[src/rtl/vga_row_pattern_gen.sv]
// ============================================================================
//  Module      : vga_row_pattern_gen
//  Description : Parametrised VGA timing generator with a row-banded colour
//                pattern engine. Every 2**BAND_LOG2 lines form a band whose
//                palette index is (band + scroll). A frame-latched mode
//                selects solid bands, a checker overlay, scrolling bands or
//                blank video.
//
//  Ports
//    clk         in   pixel-domain clock
//    rst         in   asynchronous, active-high reset
//    ena         in   pixel enable; all state advances only when 1
//    mode        in   [1:0] pattern mode, taken at the frame boundary
//    r, g, b     out  [COLOR_W-1:0] pixel colour, r in the MSBs of the pixel
//    hsync       out  horizontal sync, asserted level SYNC_POL
//    vsync       out  vertical sync, asserted level SYNC_POL
//    active      out  visible-region flag
//    hpos        out  [clog2(H_TOTAL)-1:0] column of the presented pixel
//    vpos        out  [clog2(V_TOTAL)-1:0] line of the presented pixel
//    frame_tick  out  high while the presented pixel is the last of a frame
//    line_tick   out  high while the presented pixel is the last of a line
//
//  Revision    : 1.0  initial release
// ============================================================================
`default_nettype none

module vga_row_pattern_gen #(
    parameter int unsigned H_ACTIVE  = 640,
    parameter int unsigned H_FP      = 16,
    parameter int unsigned H_SYNC    = 96,
    parameter int unsigned H_BP      = 48,
    parameter int unsigned V_ACTIVE  = 480,
    parameter int unsigned V_FP      = 10,
    parameter int unsigned V_SYNC    = 2,
    parameter int unsigned V_BP      = 33,
    parameter int unsigned COLOR_W   = 2,
    parameter int unsigned BAND_LOG2 = 4,
    parameter bit          SYNC_POL  = 1'b0,
    localparam int unsigned PIX_W    = 3 * COLOR_W,
    localparam int unsigned H_TOTAL  = H_ACTIVE + H_FP + H_SYNC + H_BP,
    localparam int unsigned V_TOTAL  = V_ACTIVE + V_FP + V_SYNC + V_BP,
    localparam int unsigned HW       = $clog2(H_TOTAL),
    localparam int unsigned VW       = $clog2(V_TOTAL)
) (
    input  logic               clk,
    input  logic               rst,
    input  logic               ena,
    input  logic [1:0]         mode,
    output logic [COLOR_W-1:0] r,
    output logic [COLOR_W-1:0] g,
    output logic [COLOR_W-1:0] b,
    output logic               hsync,
    output logic               vsync,
    output logic               active,
    output logic [HW-1:0]      hpos,
    output logic [VW-1:0]      vpos,
    output logic               frame_tick,
    output logic               line_tick
);

    // ------------------------------------------------------------------------
    // Timing constants, sized to the counters they are compared against.
    // ------------------------------------------------------------------------
    localparam logic [HW-1:0] c_h_last     = HW'(H_TOTAL - 1);
    localparam logic [HW-1:0] c_h_active   = HW'(H_ACTIVE);
    localparam logic [HW-1:0] c_hs_start   = HW'(H_ACTIVE + H_FP);
    localparam logic [HW-1:0] c_hs_end     = HW'(H_ACTIVE + H_FP + H_SYNC);
    localparam logic [VW-1:0] c_v_last     = VW'(V_TOTAL - 1);
    localparam logic [VW-1:0] c_v_active   = VW'(V_ACTIVE);
    localparam logic [VW-1:0] c_vs_start   = VW'(V_ACTIVE + V_FP);
    localparam logic [VW-1:0] c_vs_end     = VW'(V_ACTIVE + V_FP + V_SYNC);

    localparam logic [1:0]    c_mode_solid  = 2'd0;
    localparam logic [1:0]    c_mode_check  = 2'd1;
    localparam logic [1:0]    c_mode_scroll = 2'd2;
    localparam logic [1:0]    c_mode_blank  = 2'd3;

    // ------------------------------------------------------------------------
    // State
    // ------------------------------------------------------------------------
    logic [HW-1:0]    r_hcnt;
    logic [VW-1:0]    r_vcnt;
    logic [1:0]       r_mode_q;
    logic [PIX_W-1:0] r_scroll;

    // ------------------------------------------------------------------------
    // Decode of the current counter position
    // ------------------------------------------------------------------------
    logic             w_h_last;
    logic             w_v_last;
    logic             w_frame_last;
    logic             w_active;
    logic             w_hs_on;
    logic             w_vs_on;
    logic [PIX_W-1:0] w_band;
    logic [PIX_W-1:0] w_col;
    logic [PIX_W-1:0] w_idx;
    logic [PIX_W-1:0] w_pix;

    assign w_h_last     = (r_hcnt == c_h_last);
    assign w_v_last     = (r_vcnt == c_v_last);
    assign w_frame_last = w_h_last && w_v_last;

    assign w_active = (r_hcnt < c_h_active) && (r_vcnt < c_v_active);
    assign w_hs_on  = (r_hcnt >= c_hs_start) && (r_hcnt < c_hs_end);
    assign w_vs_on  = (r_vcnt >= c_vs_start) && (r_vcnt < c_vs_end);

    // Band and column numbers are only ever used modulo 2**PIX_W, so they are
    // truncated (or zero-extended) straight to the palette width.
    assign w_band = PIX_W'(r_vcnt >> BAND_LOG2);
    assign w_col  = PIX_W'(r_hcnt >> BAND_LOG2);
    assign w_idx  = w_band + r_scroll;

    always_comb begin
        w_pix = '0;
        if (w_active) begin
            case (r_mode_q)
                c_mode_solid:  w_pix = w_idx;
                c_mode_check:  w_pix = w_idx ^ w_col;
                c_mode_scroll: w_pix = w_idx;
                c_mode_blank:  w_pix = '0;
                default:       w_pix = '0;
            endcase
        end
    end

    // ------------------------------------------------------------------------
    // Raster counters
    // ------------------------------------------------------------------------
    always_ff @(posedge clk or posedge rst) begin
        if (rst) begin
            r_hcnt <= '0;
            r_vcnt <= '0;
        end else if (ena) begin
            if (w_h_last) begin
                r_hcnt <= '0;
                r_vcnt <= w_v_last ? '0 : r_vcnt + VW'(1);
            end else begin
                r_hcnt <= r_hcnt + HW'(1);
            end
        end
    end

    // ------------------------------------------------------------------------
    // Frame-boundary state. Both updates happen on the same enabled edge that
    // registers frame_tick, so the new mode and scroll are seen first by the
    // pixel (0,0) computation on the next enabled edge. The scroll decision
    // uses the mode that was live for the frame just ending.
    // ------------------------------------------------------------------------
    always_ff @(posedge clk or posedge rst) begin
        if (rst) begin
            r_mode_q <= c_mode_solid;
            r_scroll <= '0;
        end else if (ena && w_frame_last) begin
            r_mode_q <= mode;
            if (r_mode_q == c_mode_scroll) begin
                r_scroll <= r_scroll + PIX_W'(1);
            end
        end
    end

    // ------------------------------------------------------------------------
    // Output registers: everything is a one-cycle-delayed image of the
    // counter state, so all outputs share the same alignment to hpos/vpos.
    // ------------------------------------------------------------------------
    always_ff @(posedge clk or posedge rst) begin
        if (rst) begin
            r          <= '0;
            g          <= '0;
            b          <= '0;
            hsync      <= ~SYNC_POL;
            vsync      <= ~SYNC_POL;
            active     <= 1'b0;
            hpos       <= '0;
            vpos       <= '0;
            line_tick  <= 1'b0;
            frame_tick <= 1'b0;
        end else if (ena) begin
            r          <= w_pix[PIX_W-1 -: COLOR_W];
            g          <= w_pix[2*COLOR_W-1 -: COLOR_W];
            b          <= w_pix[COLOR_W-1:0];
            hsync      <= w_hs_on ? SYNC_POL : ~SYNC_POL;
            vsync      <= w_vs_on ? SYNC_POL : ~SYNC_POL;
            active     <= w_active;
            hpos       <= r_hcnt;
            vpos       <= r_vcnt;
            line_tick  <= w_h_last;
            frame_tick <= w_frame_last;
        end
    end

endmodule

`default_nettype wire

[config.mk]
export PLATFORM = ihp-sg13g2
export DESIGN_NAME = vga_row_pattern_gen
export DESIGN_NICKNAME = d
export VERILOG_FILES = /design/src/rtl/vga_row_pattern_gen.sv
export SDC_FILE = /design/constraint.sdc
export NUM_CORES = 1
export LEC_CHECK = 0
export ABC_AREA = 1
export BUFFER_PORTS_ARGS = -buffer_cell sg13g2_buf_4
export CORE_UTILIZATION = 40
export DETAILED_ROUTE_END_ITERATION = 6
export PLACE_DENSITY = 0.57
export SKIP_CTS_REPAIR_TIMING = 1
export SKIP_LAST_GASP = 1
export SLEW_MARGIN = 0
export SYNTH_ARGS = -nofsm -noshare
export SYNTH_HDL_FRONTEND = slang
export SYNTH_SLANG_ARGS = --single-unit
[constraint.sdc]
create_clock -name clk -period 2.6 [get_ports clk]
set_input_delay 0.26 -clock clk [delete_from_list [all_inputs] [get_ports clk]]
set_output_delay 0.26 -clock clk [all_outputs]
set_load 0.1 [all_outputs]
Word-level counts from Yosys, hierarchy flattened --
Index checks and enable logic that the tools add are counted.
Operators by class: add/subtract/negate cells 4, mux-type cells 6, bitwise logic cells 1, magnitude comparators 6, reduce and logical (&&, ||, !) cells 9, eq/ne operators 5
Operator list (count):
- $add 10x1->10 const B | 2
- $eq 10x10->1 const B | 2
- $lt 10x10->1 const B | 2
- $lt 10x9->1 const B | 2
- $mux 10 | 2
- $pmux 6 s3 | 1
- $ge 10x10->1 const B | 1
- $ge 10x9->1 const B | 1
- $add 6x1->6 const B | 1
- $add 6x6->6 | 1
- $mux 6 | 1
- $xor 6x6->6 | 1
- $logic_and 1x1->1 | 5
- $eq 2x2->1 const B | 2
- $reduce_and 2->1 | 2
- $eq 2x1->1 const B | 1
- $logic_not 2->1 | 1
- $mux 1 | 2
- $reduce_or 2->1 | 1
Word-level totals: logic and storage cells 45, input bits 5, output and inout port bits 31, flip-flop bits (word level) 59

Logic depth before layout (Yosys ltp) --
Gate-level depths: netlist (run 1).
word-level depth 4, gate-level depth with buffers 11, gate-level depth less buffers 11

Least setup slack after synthesis (run 1) --
Ideal clock, no wire load.
path kind flip-flop to flip-flop, start register r_hcnt[9], end register r_vcnt[6], data arrival time 1.034 ns, period minus slack after synthesis 1.158 ns, setup time 0.124 ns, path buffers 0, stages on the path, launching flop included 11, path slack 1.442 ns, required time 2.476 ns, path through dfrbpq_1 > nand2_2 > nor2_1 > nand3_1 > nor3_2 > nand3_1 > nor2_2 > nand2_1 > inv_1 > nand2_1 > xnor2_1
Between the ends: cells in the longest elaborated chain, start to end 2
RTL lines:
- start: declaration | RTL line 81 | logic [HW-1:0] r_hcnt;
- start signal: assignment | RTL line 139 | r_hcnt <= r_hcnt + HW'(1);
- $eq 10x10->1 | RTL line 100 | assign w_h_last = (r_hcnt == c_h_last);
- $reduce_and 2->1 (no line)
- end signal: assignment | RTL line 137 | r_vcnt <= w_v_last ? '0 : r_vcnt + VW'(1);
- end: declaration | RTL line 82 | logic [VW-1:0] r_vcnt;
No other way between the ends. A chain may end at the register's enable or synchronous reset.

Worst setup path in the final report (run 1) --
Same ends and word-level chain as after synthesis.

==> impl_metrics.csv, run 1 <==
group,metric,value,unit
placed_design,io_buffers,35,
critical_path,worstPathArrival,1740,ps
grt,grt_start_max_net_pins,17,
timing,worstMarginPinSlew,348,ps
clocking,insertion_delay,330,ps
min_path,min-delay-start,"mode[0]",
yosys,syn-num-nets,303,
min_path,hold_end,"r_mode_q[0]",
critical_path,rr_endpoint,"r_vcnt[6]",
power_and_ir_drop,seqPwrFrac,55.2,%
power_and_ir_drop,vdd_ir_drop_max,2570,µV
power_and_ir_drop,pwr-share-clk,28.5,%
yosys,ys_ff_latch,59,
power_and_ir_drop,p_leak,419,nW
placed_design,hpwl,6.60,mm
floorplanning,num_tap_cells,0,
detailed_routing,ant_nets,0,
detailed_routing,vias,2117,
floorplanning,pin_count,36,
yosys,synth_cells,298,
layout,diodes,0,
placed_design,dpl-instance-area,0.00559,mm²
power_and_ir_drop,sw_frac_of_total,24.1,%
grt,antenna_found_initial,0,
clocking,htree_levels,4,
power_and_ir_drop,power.density,427,mW/mm²
yosys,synth.distinct_cells,26,
min_path,hold_class,"primary input to register",
clocking,root_buffer,"buf_4",
power_and_ir_drop,p_comb_share,16.3,%
critical_path,reg2reg_depth,11,
timing,skew,3.29,ps
timing,timing.final.ws_setup,1060,ps
power_and_ir_drop,switchingPower,0.619,mW
placed_design,pre_cts_ws,1100,ps
timing,min_period,1540,ps
timing,finalHoldViolCount,0,
critical_path,worst-path-max-fanout,6,
floorplanning,dieHeight,147,µm
layout,fin_util,49.2,%
layout,drive_gt1_share,15.6,%
detailed_routing,drt_iter0_markers,91,
layout,n_fill_cell,723,
grt,track_usage,6.00,%
clocking,cts.sinks,59,
grt,grt_overflow,0,
layout,area_growth,19.9,%
layout,seq_area,0.00289,mm²
timing,rsz0062_at_grt,"false",
timing,drv_slew,0,
layout,nets,367,
yosys,yosysSeqAreaShare,57.7,%
yosys,yosys_warnings,1,
timing,finalCritPeriodShare,59.1,%
floorplanning,row_count,29,
yosys,syn_area,0.00501,mm²
yosys,synth.avg_cell_area,16.8,µm²
detailed_routing,drc,0,
outcome,violations,"fanout limit",
grt,first_global_vias,2280,
clocking,clkTransAtPathRegs,30,ps
outcome,status,"finished, violations left",
critical_path,r2r_slack,1060,ps
detailed_routing,firstDrtPassIters,4,
job,drv_cap,0,
clocking,clk_path_buf_depth,2,
layout,multi_input_area,0.00185,mm²
critical_path,rr_startpoint,"r_hcnt[9]",
clocking,cts_tree,"built",
timing,holdWs,101,ps
timing,tns,0,ps
min_path,whs_path_depth,3,
floorplanning,die_x,147,µm
critical_path,end_kind,"register",
timing,finalSetupViolCount,0,
clocking,cts_buffers,17,
floorplanning,initial_core_util,41.1,%
detailed_routing,viasPerCell,5.80,
timing,fmax,651,MHz
critical_path,startpoint_type,"register",
detailed_routing,wl,8.62,mm
grt,grt_first_pass_wirelength,14.2,mm
critical_path,worst_ep_required_time,2810,ps
layout,final_area,0.00601,mm²
power_and_ir_drop,power.internal,1.95,mW
floorplanning,die-area,0.0216,mm²
detailed_routing,wl_per_cell,23.6,µm
floorplanning,core_area,0.0122,mm²
critical_path,path_class,"register to register",
placed_design,gp_congestion,0.469,
timing,drv_fanout,1,
timing,relSlewSlack,86.1,%
## final cells by class
cell class,instances,share of cell area [%]
inverters,38,3.50
repair buffers,53,10.6
multi-input cells,193,30.8
clock buffers,17,6.52
flip-flops and latches,59,48.1
clock inverters,5,0.453
## routing by layer
| layer | wire (µm) | vias up | GRT usage, % |
|---|---|---|---|
| Metal1 | - | 1153 | - |
| Metal2 | 4700 | 943 | 15.6 |
| Metal3 | 3860 | 21 | 9.22 |
| Metal4 | 65 | 0 | 0 |
| Metal5 | 0 | - | 0 |
## logic make-up after synthesis
family          Yosys count  share of synthesized area, %
compound gates           45                          8.29
xor+xnor                 26                          7.53
buf+inv                  46                          5.39
flops                    59                          57.7
mux                       5                          1.81
simple gates            117                          19.3
## metrics by stage
stage / total power [mW] / instances
detailed placement: 1.85 / 343
finish: 2.57 / 365
global placement: 1.85 / 343
global route: 2.66 / 365
CTS: 2.59 / 365
floorplan: 1.73 / 298
## state kept, by name, summed over array words and instances (netlist names)
| register | count |
|---|---|
| frame_tick | 1 |
| vpos | 10 |
| hpos | 10 |
| line_tick | 1 |
| r | 2 |
| r_mode_q | 2 |
| r_vcnt | 10 |
| r_scroll | 6 |
| g | 2 |
| vsync | 1 |
| active | 1 |
| b | 2 |
| hsync | 1 |
| r_hcnt | 10 |
## Yosys cell counts, drive strengths merged
| cell | count | area [µm²] |
|---|---|---|
| o21ai | 21 | 191 |
| xor2 | 9 | 131 |
| nor4 | 2 | 21.8 |
| dfrbpq | 59 | 2890 |
| xnor2 | 17 | 247 |
| nor3 | 13 | 125 |
| nor2 | 25 | 185 |
| and2 | 1 | 9.07 |
| nor2b | 2 | 18.1 |
| nand3b | 1 | 12.7 |
| or2 | 1 | 9.07 |
| buf | 8 | 59.9 |
| a21o | 2 | 25.4 |
| nand2b | 3 | 27.2 |
| a21oi | 22 | 200 |
| nand4 | 5 | 54.4 |
| mux2 | 5 | 90.7 |
| nand3 | 18 | 163 |
| inv | 38 | 210 |
| and3 | 1 | 12.7 |
| nand2 | 45 | 330 |
## how the worst max path moves through the flow
stage                          from          end  slack, ps  cells after the start
after CTS                 r_vcnt[4]  r_scroll[2]       1060                      8
after global placement    r_vcnt[4]  r_scroll[2]       1040                      8
after floorplan                 rst       active       1100                      1
after global routing      r_vcnt[4]  r_scroll[2]        850                      8
final                     r_hcnt[9]    r_vcnt[6]       1060                     11
after detailed placement  r_vcnt[4]  r_scroll[2]       1100                      8
## cell usage in the layout (no fill, tap or decap), types with 3 or more instances in the layout
cell,synthesis,layout
a21oi_1,22,22
buf_1,7,18
buf_4,0,36
buf_8,0,16
dfrbpq_1,59,59
inv_1,36,41
mux2_1,5,5
nand2_1,44,44
nand2b_1,3,3
nand3_1,18,18
nand4_1,5,5
nor2_1,24,24
nor3_1,12,12
o21ai_1,21,21
xnor2_1,17,17
xor2_1,9,9
## power groups by stage
stage / logic, mW / registers [mW] / clock network [mW]
floorplan: 0.127 / 1.60 / 0
global placement: 0.422 / 1.43 / 0
detailed placement: 0.420 / 1.43 / 0
CTS: 0.425 / 1.42 / 0.743
global route: 0.448 / 1.43 / 0.787
finish: 0.419 / 1.42 / 0.731
## worst max-delay path: stages, from the launching register on
cell and delay [ps]:
dfrbpq_1 240, nand2_2 80, nor2_1 70, nand3_1 130, nor3_2 210, buf_1 190
nand3_1 130, nor2_2 100, nand2_1 60, inv_1 50, nand2_1 60, xnor2_1 90
No activity file was read; power rests on OpenSTA's default activity.
==> inputs of run 2 (changes only) <==
PLACE_DENSITY = 0.59   (was 0.57)
clock period = 1.35 ns   (was 2.6 ns; I/O delays follow)
==> run 2 against run 1 <==
- the flow still finishes with violations (fanout limit)
- cell count increased by 7.4%
- combinational power increased by 110%
- sequential power increased by 89%
- non-clock buffer count increased by 27
- hold slack got worse by 59 ps
- flip-flop and latch count unchanged
- count of clock-buffer cells in the layout unchanged
- clock power increased by 90%
- register-to-register slack got worse by 980 ps
- critical endpoint is now r_scroll[3]
- largest cell class unchanged
- highest routed layer unchanged
==> impl_metrics.csv, run 2 (synthesized netlist as in run 1, its figures left out) <==
group,metric,value,unit
grt,track_usage,5.94,%
timing,skew,6.40,ps
critical_path,r2r_slack,80,ps
grt,antenna_found_initial,0,
floorplanning,die_x,147,µm
critical_path,reg2reg_depth,7,
timing,finalSetupViolCount,0,
layout,diodes,0,
detailed_routing,wl,8.65,mm
critical_path,crit_slowest_cell,"dfrbpq_1",
min_path,hold_end,"hpos[4]",
timing,worstMarginPinSlew,258,ps
timing,drv_fanout,1,
critical_path,crit_chain,"inv_1 > nor4_1 > nand2_1 > nor3_1 > nand4_1 > buf_2 > o21ai_1",
floorplanning,num_tap_cells,0,
clocking,cts.sinks,59,
outcome,status,"finished, violations left",
outcome,violations,"fanout limit",
critical_path,worst-path-max-fanout,8,
power_and_ir_drop,power.density,794,mW/mm²
detailed_routing,wl_per_cell,22.1,µm
floorplanning,row_count,29,
floorplanning,pin_count,36,
detailed_routing,viasPerCell,5.54,
min_path,whs_path_depth,3,
layout,nets,394,
floorplanning,die-area,0.0216,mm²
clocking,cts_tree,"built",
detailed_routing,firstDrtPassIters,4,
critical_path,path_class,"register to register",
clocking,insertion_delay,330,ps
layout,mostFrequentLayoutCells,"58 x dfrbpq_1, 44 x nand2_1, 40 x inv_1",
placed_design,dp.cells,364,
floorplanning,dieHeight,147,µm
layout,fin_util,51.3,%
floorplanning,initial_core_util,41.1,%
grt,grt-busiest-layer,"Metal2",
min_path,hold_class,"primary input to register",
layout,final_cell_count_no_fill,392,
placed_design,gp_congestion,0.467,
detailed_routing,vias,2170,
placed_design,io_buffers,35,
critical_path,path_buf_inv,2,
clocking,cts_buffers,17,
critical_path,worst_ep_required_time,1550,ps
critical_path,startpoint_type,"register",
clocking,clk_path_buf_depth,2,
critical_path,critPathMaxStageDelay,250,ps
detailed_routing,drt_iter0_markers,99,
detailed_routing,drc,0,
floorplanning,core_area,0.0122,mm²
placed_design,hpwl,6.70,mm
grt,first_global_vias,2302,
power_and_ir_drop,p_leak,410,nW
layout,layout_commonest_cell,"dfrbpq_1",
timing,relSlewSlack,89.7,%
power_and_ir_drop,vdd_ir_drop_max,8180,µV
critical_path,end_kind,"register",
layout,multi_input_area,0.00186,mm²
clocking,clkTransAtPathRegs,30,ps
timing,finalCritPeriodShare,93.8,%
critical_path,rr_startpoint,"r_vcnt[9]",
critical_path,critPathTopFamily,"simple AND/OR/NAND/NOR gates",
clocking,htree_levels,4,
grt,grt_first_pass_wirelength,14.1,mm
critical_path,worstPathArrival,1470,ps
grt,grt_util_metal3,9.56,%
timing,drv_slew,0,
grt,use_metal2,14.8,%
layout,seq_area,0.00289,mm²
layout,n_fill_cell,695,
grt,grt_start_max_net_pins,17,
job,drv_cap,0,
grt,grt_util_metal4,0,%
layout,drive_gt1_share,16.8,%
min_path,min-delay-start,"ena",
timing,finalHoldViolCount,0,
clocking,root_buffer,"buf_4",
layout,area_growth,25.0,%
timing,fmax,790,MHz
timing,holdWs,41.6,ps
critical_path,rr_endpoint,"r_scroll[3]",
timing,min_period,1270,ps
grt,grt_overflow,0,
detailed_routing,ant_nets,0,
[run 2: changes by cell type in the layout (fill, tap and decap cells not counted)]
cell | before | now
buf_1 | 18 | 37
buf_2 | 0 | 5
dlygate4sd3_1 | 0 | 2
buf_8 | 16 | 17
dfrbpq_1 | 59 | 58
dfrbpq_2 | 0 | 1
inv_1 | 41 | 40
inv_2 | 2 | 3
nor4_1 | 2 | 1
nor4_2 | 0 | 1
[run 2: worst max path at each step]
stage	start	slack (ps)	depth (start not counted)	to
after floorplan	r_hcnt[9]	190	10	r_vcnt[6]
after global placement	r_vcnt[3]	80	9	r_scroll[0]
after detailed placement	r_vcnt[3]	20	9	r_scroll[3]
after CTS	r_vcnt[3]	5	9	r_scroll[3]
after global routing	r_vcnt[3]	-10	9	r_scroll[4]
final	r_vcnt[9]	80	7	r_scroll[3]
[run 2: report_power, final]
part / total, mW / switching [mW] / internal [mW]
Sequential: 2.69 / 0.0809 / 2.61
Combinational: 0.889 / 0.620 / 0.269
Clock: 1.39 / 0.492 / 0.902
[run 2: tightest hold or removal path, stage by stage]
cell	delay, ps
buf_4	70
nand2_1	80
o21ai_1	50
[run 2: metrics by stage]
stage	worst slack (ps)	power (mW)	setup TNS [ps]	instance area, µm²
2_1_floorplan	192	3.33	0	5020
3_3_place_gp	83.5	3.59	0	5770
3_5_place_dp	23.5	3.60	0	5770
4_1_cts	4.70	5.01	0	6190
5_1_grt	-10.5	5.17	-40.5	6270
6_report	83.8	4.97	0	6270
[run 2: cell type report]
cell class / instances / share of cell area [%]
clock buffers: 17 / 6.26
clock inverters: 5 / 0.434
inverters: 38 / 3.39
multi-input cells: 193 / 29.7
flip-flops and latches: 59 / 46.2
repair buffers: 80 / 14.0
[run 2: metal layers]
layer,vias up,wire (µm)
Metal3,22,3850
Metal1,1206,-
Metal4,0,86
Metal2,942,4710
Metal5,-,0
==> inputs of run 3 (changes only) <==
ABC_AREA = 0   (was 1)
==> run 3 against run 2 <==
- the run still ends with fanout limit unresolved
- flip-flop and latch count stayed put
- sequential share of layout area barely moved
- cell area is essentially flat
- hold slack better by 3.8 ps
- critical endpoint is now r_hcnt[9]
- largest cell class unchanged
==> impl_metrics.csv, run 3 <==
group,metric,value,unit
yosys,synth_cells,257,
critical_path,rr_startpoint,"r_hcnt[1]",
grt,grt_overflow,0,
clocking,insertion_delay,330,ps
power_and_ir_drop,vdd_ir_drop_max,8180,µV
clocking,htree_levels,4,
layout,mostFrequentLayoutCells,"59 x dfrbpq_1, 39 x buf_1, 36 x buf_4",
timing,finalSetupViolCount,0,
clocking,root_buffer,"buf_4",
clocking,cts.sinks,59,
power_and_ir_drop,power.internal,3.79,mW
grt,grt_start_max_net_pins,17,
yosys,ys.flop_type,"dfrbpq_1",
timing,drv_slew,0,
outcome,violations,"fanout limit",
job,drv_cap,0,
yosys,yosysMostFrequentCell,"dfrbpq_1",
power_and_ir_drop,pwr-share-clk,28.5,%
power_and_ir_drop,sw_frac_of_total,23.0,%
detailed_routing,vias,2039,
detailed_routing,wl_per_cell,24.5,µm
critical_path,worstPathArrival,1430,ps
placed_design,hpwl,6.48,mm
clocking,clk_path_buf_depth,2,
floorplanning,die_x,148,µm
critical_path,startpoint_type,"register",
grt,grt_first_pass_wirelength,14.0,mm
layout,drive_gt1_share,18.8,%
floorplanning,initial_core_util,41.4,%
yosys,synth.largest_area_cell,"dfrbpq_1",
yosys,synth_compound_area_share,4.50,%
layout,final_cell_count_no_fill,346,
clocking,clkTransAtPathRegs,30,ps
layout,final_area,0.00626,mm²
yosys,synth_comb_area_leader,"simple AND/OR/NAND/NOR gates",
layout,area_growth,22.4,%
power_and_ir_drop,power.density,786,mW/mm²
layout,diodes,0,
critical_path,crit_slowest_cell,"dfrbpq_1",
critical_path,end_kind,"register",
yosys,yosysSeqAreaShare,56.5,%
yosys,synth.area.mux_share,8.16,%
detailed_routing,drt_iter0_markers,99,
critical_path,worst_ep_required_time,1540,ps
critical_path,critPathMaxStageDelay,210,ps
yosys,syn_area,0.00511,mm²
floorplanning,dieHeight,148,µm
yosys,synth.avg_cell_area,19.9,µm²
timing,skew,3.46,ps
timing,rsz0062_at_grt,"true",
yosys,ys_ff_latch,59,
timing,worstMarginPinSlew,241,ps
yosys,synth_common_cells,"59 x dfrbpq_1, 29 x xnor2_1, 26 x nand2_1, 23 x mux2_1, 12 x nand3_1",
floorplanning,row_count,29,
yosys,synthXorXnorAreaFrac,10.8,%
placed_design,io_buffers,35,
clocking,cts_tree,"built",
placed_design,gp_congestion,0.482,
timing,tns,0,ps
power_and_ir_drop,seqPwrFrac,55.7,%
layout,nets,348,
timing,finalCritPeriodShare,91.7,%
timing,drv_fanout,1,
layout,fin_util,50.6,%
yosys,synth.area.top_cells,"dfrbpq_1 57%, xnor2_1 8.2%, mux2_1 8.2%",
grt,first_global_vias,2227,
critical_path,worst-path-max-fanout,8,
floorplanning,core_area,0.0124,mm²
yosys,yosys_warnings,1,
timing,relSlewSlack,90.4,%
detailed_routing,wl,8.47,mm
power_and_ir_drop,p_leak,419,nW
detailed_routing,viasPerCell,5.89,
yosys,syn-num-nets,262,
floorplanning,die-area,0.0219,mm²
power_and_ir_drop,p_comb_share,15.8,%
critical_path,rr_endpoint,"r_hcnt[9]",
critical_path,path_class,"register to register",
grt,track_usage,5.79,%
detailed_routing,firstDrtPassIters,4,
critical_path,path_buf_inv,1,
detailed_routing,drc,0,
critical_path,r2r_slack,110,ps
yosys,synth_top_area_share,56.5,%
timing,fmax,808,MHz
grt,antenna_found_initial,0,
placed_design,dp.cells,320,
yosys,synth.distinct_cells,31,
critical_path,crit_chain,"and4_1 > and3_2 > buf_2 > nand3_1 > or2_1 > nor2b_1 > a221oi_1",
critical_path,critPathTopFamily,"simple AND/OR/NAND/NOR gates",
floorplanning,pin_count,36,
min_path,hold_class,"primary input to async pin",
detailed_routing,ant_nets,0,
critical_path,reg2reg_depth,7,
power_and_ir_drop,power.total,4.92,mW
yosys,synth_simple_gate_area_share,15.9,%
floorplanning,num_tap_cells,0,
placed_design,dpl-instance-area,0.00578,mm²
timing,finalHoldViolCount,0,
timing,min_period,1240,ps
clocking,cts_buffers,17,
outcome,status,"finished, violations left",
power_and_ir_drop,switchingPower,1.13,mW
layout,layout_commonest_cell,"dfrbpq_1",
==> run 3: cell types whose count changed after synthesis, moves of 3 or more <==
| cell | before | now |
|---|---|---|
| nor3_1 | 12 | 7 |
| inv_1 | 36 | 11 |
| nand2_1 | 44 | 26 |
| mux2_1 | 5 | 23 |
| nor2_1 | 24 | 10 |
| and4_1 | 0 | 3 |
| nand3_1 | 18 | 12 |
| o21ai_1 | 21 | 11 |
| and2_1 | 1 | 6 |
| a21oi_1 | 22 | 6 |
| xnor2_1 | 17 | 29 |
==> run 3: worst max-delay path by stage <==
stage / from / depth (start not counted) / slack (ps) / to
floorplan: r_hcnt[1] / 7 / 70 / r_scroll[4]
global placement: r_hcnt[1] / 7 / 90 / r_hcnt[9]
detailed placement: r_hcnt[1] / 7 / 60 / r_hcnt[9]
CTS: r_hcnt[1] / 7 / 50 / r_hcnt[9]
global route: r_vcnt[5] / 7 / 0.08 / r[1]
finish: r_hcnt[1] / 7 / 110 / r_hcnt[9]
==> run 3: cells by family after synthesis <==
logic type / count (synthesis)
buf+inv: 25
compound gates: 23
simple gates: 89
flops: 59
mux: 23
xor+xnor: 38
==> run 3: power by group through the flow <==
stage / Combinational, mW / Clock (mW) / Sequential (mW)
global placement: 0.779 / 0 / 2.76
floorplan: 0.209 / 0 / 3.11
detailed placement: 0.779 / 0 / 2.77
global route: 0.825 / 1.53 / 2.77
CTS: 0.782 / 1.44 / 2.75
finish: 0.778 / 1.40 / 2.74
==> run 3: final cells by class <==
| cell class | instances | area (µm²) |
|---|---|---|
| clock buffer | 17 | 392 |
| clock inverter | 5 | 27.2 |
| fill | 707 | 6100 |
| inverter | 11 | 61.7 |
| multi-input combinational | 173 | 2020 |
| sequential | 59 | 2890 |
| timing repair buffer | 81 | 869 |
==> run 3: routing by layer <==
metal | track usage (%) | wire length, µm | part of all wire [%] | vias up
Metal1 | - | - | - | 1092
Metal2 | 12.8 | 4160 | 49 | 935
Metal3 | 10.6 | 4260 | 50 | 12
Metal4 | 0 | 54 | 0.64 | 0
Metal5 | 0 | 0 | 0 | -
==> run 3: metrics by stage <==
| step | hold slack (ps) | worst slack [ps] |
|---|---|---|
| floorplan | 264 | 68.2 |
| global placement | 280 | 89.4 |
| detailed placement | 282 | 63.7 |
| CTS | -8.96 | 49.0 |
| global route | 30.8 | 0.0838 |
| finish | 45.4 | 112 |
==> run 3: worst register-to-register path: stages, from the launching register on <==
cell,delay [ps]
dfrbpq_1,210
and4_1,190
and3_2,180
buf_2,130
nand3_1,110
or2_1,130
nor2b_1,70
a221oi_1,80
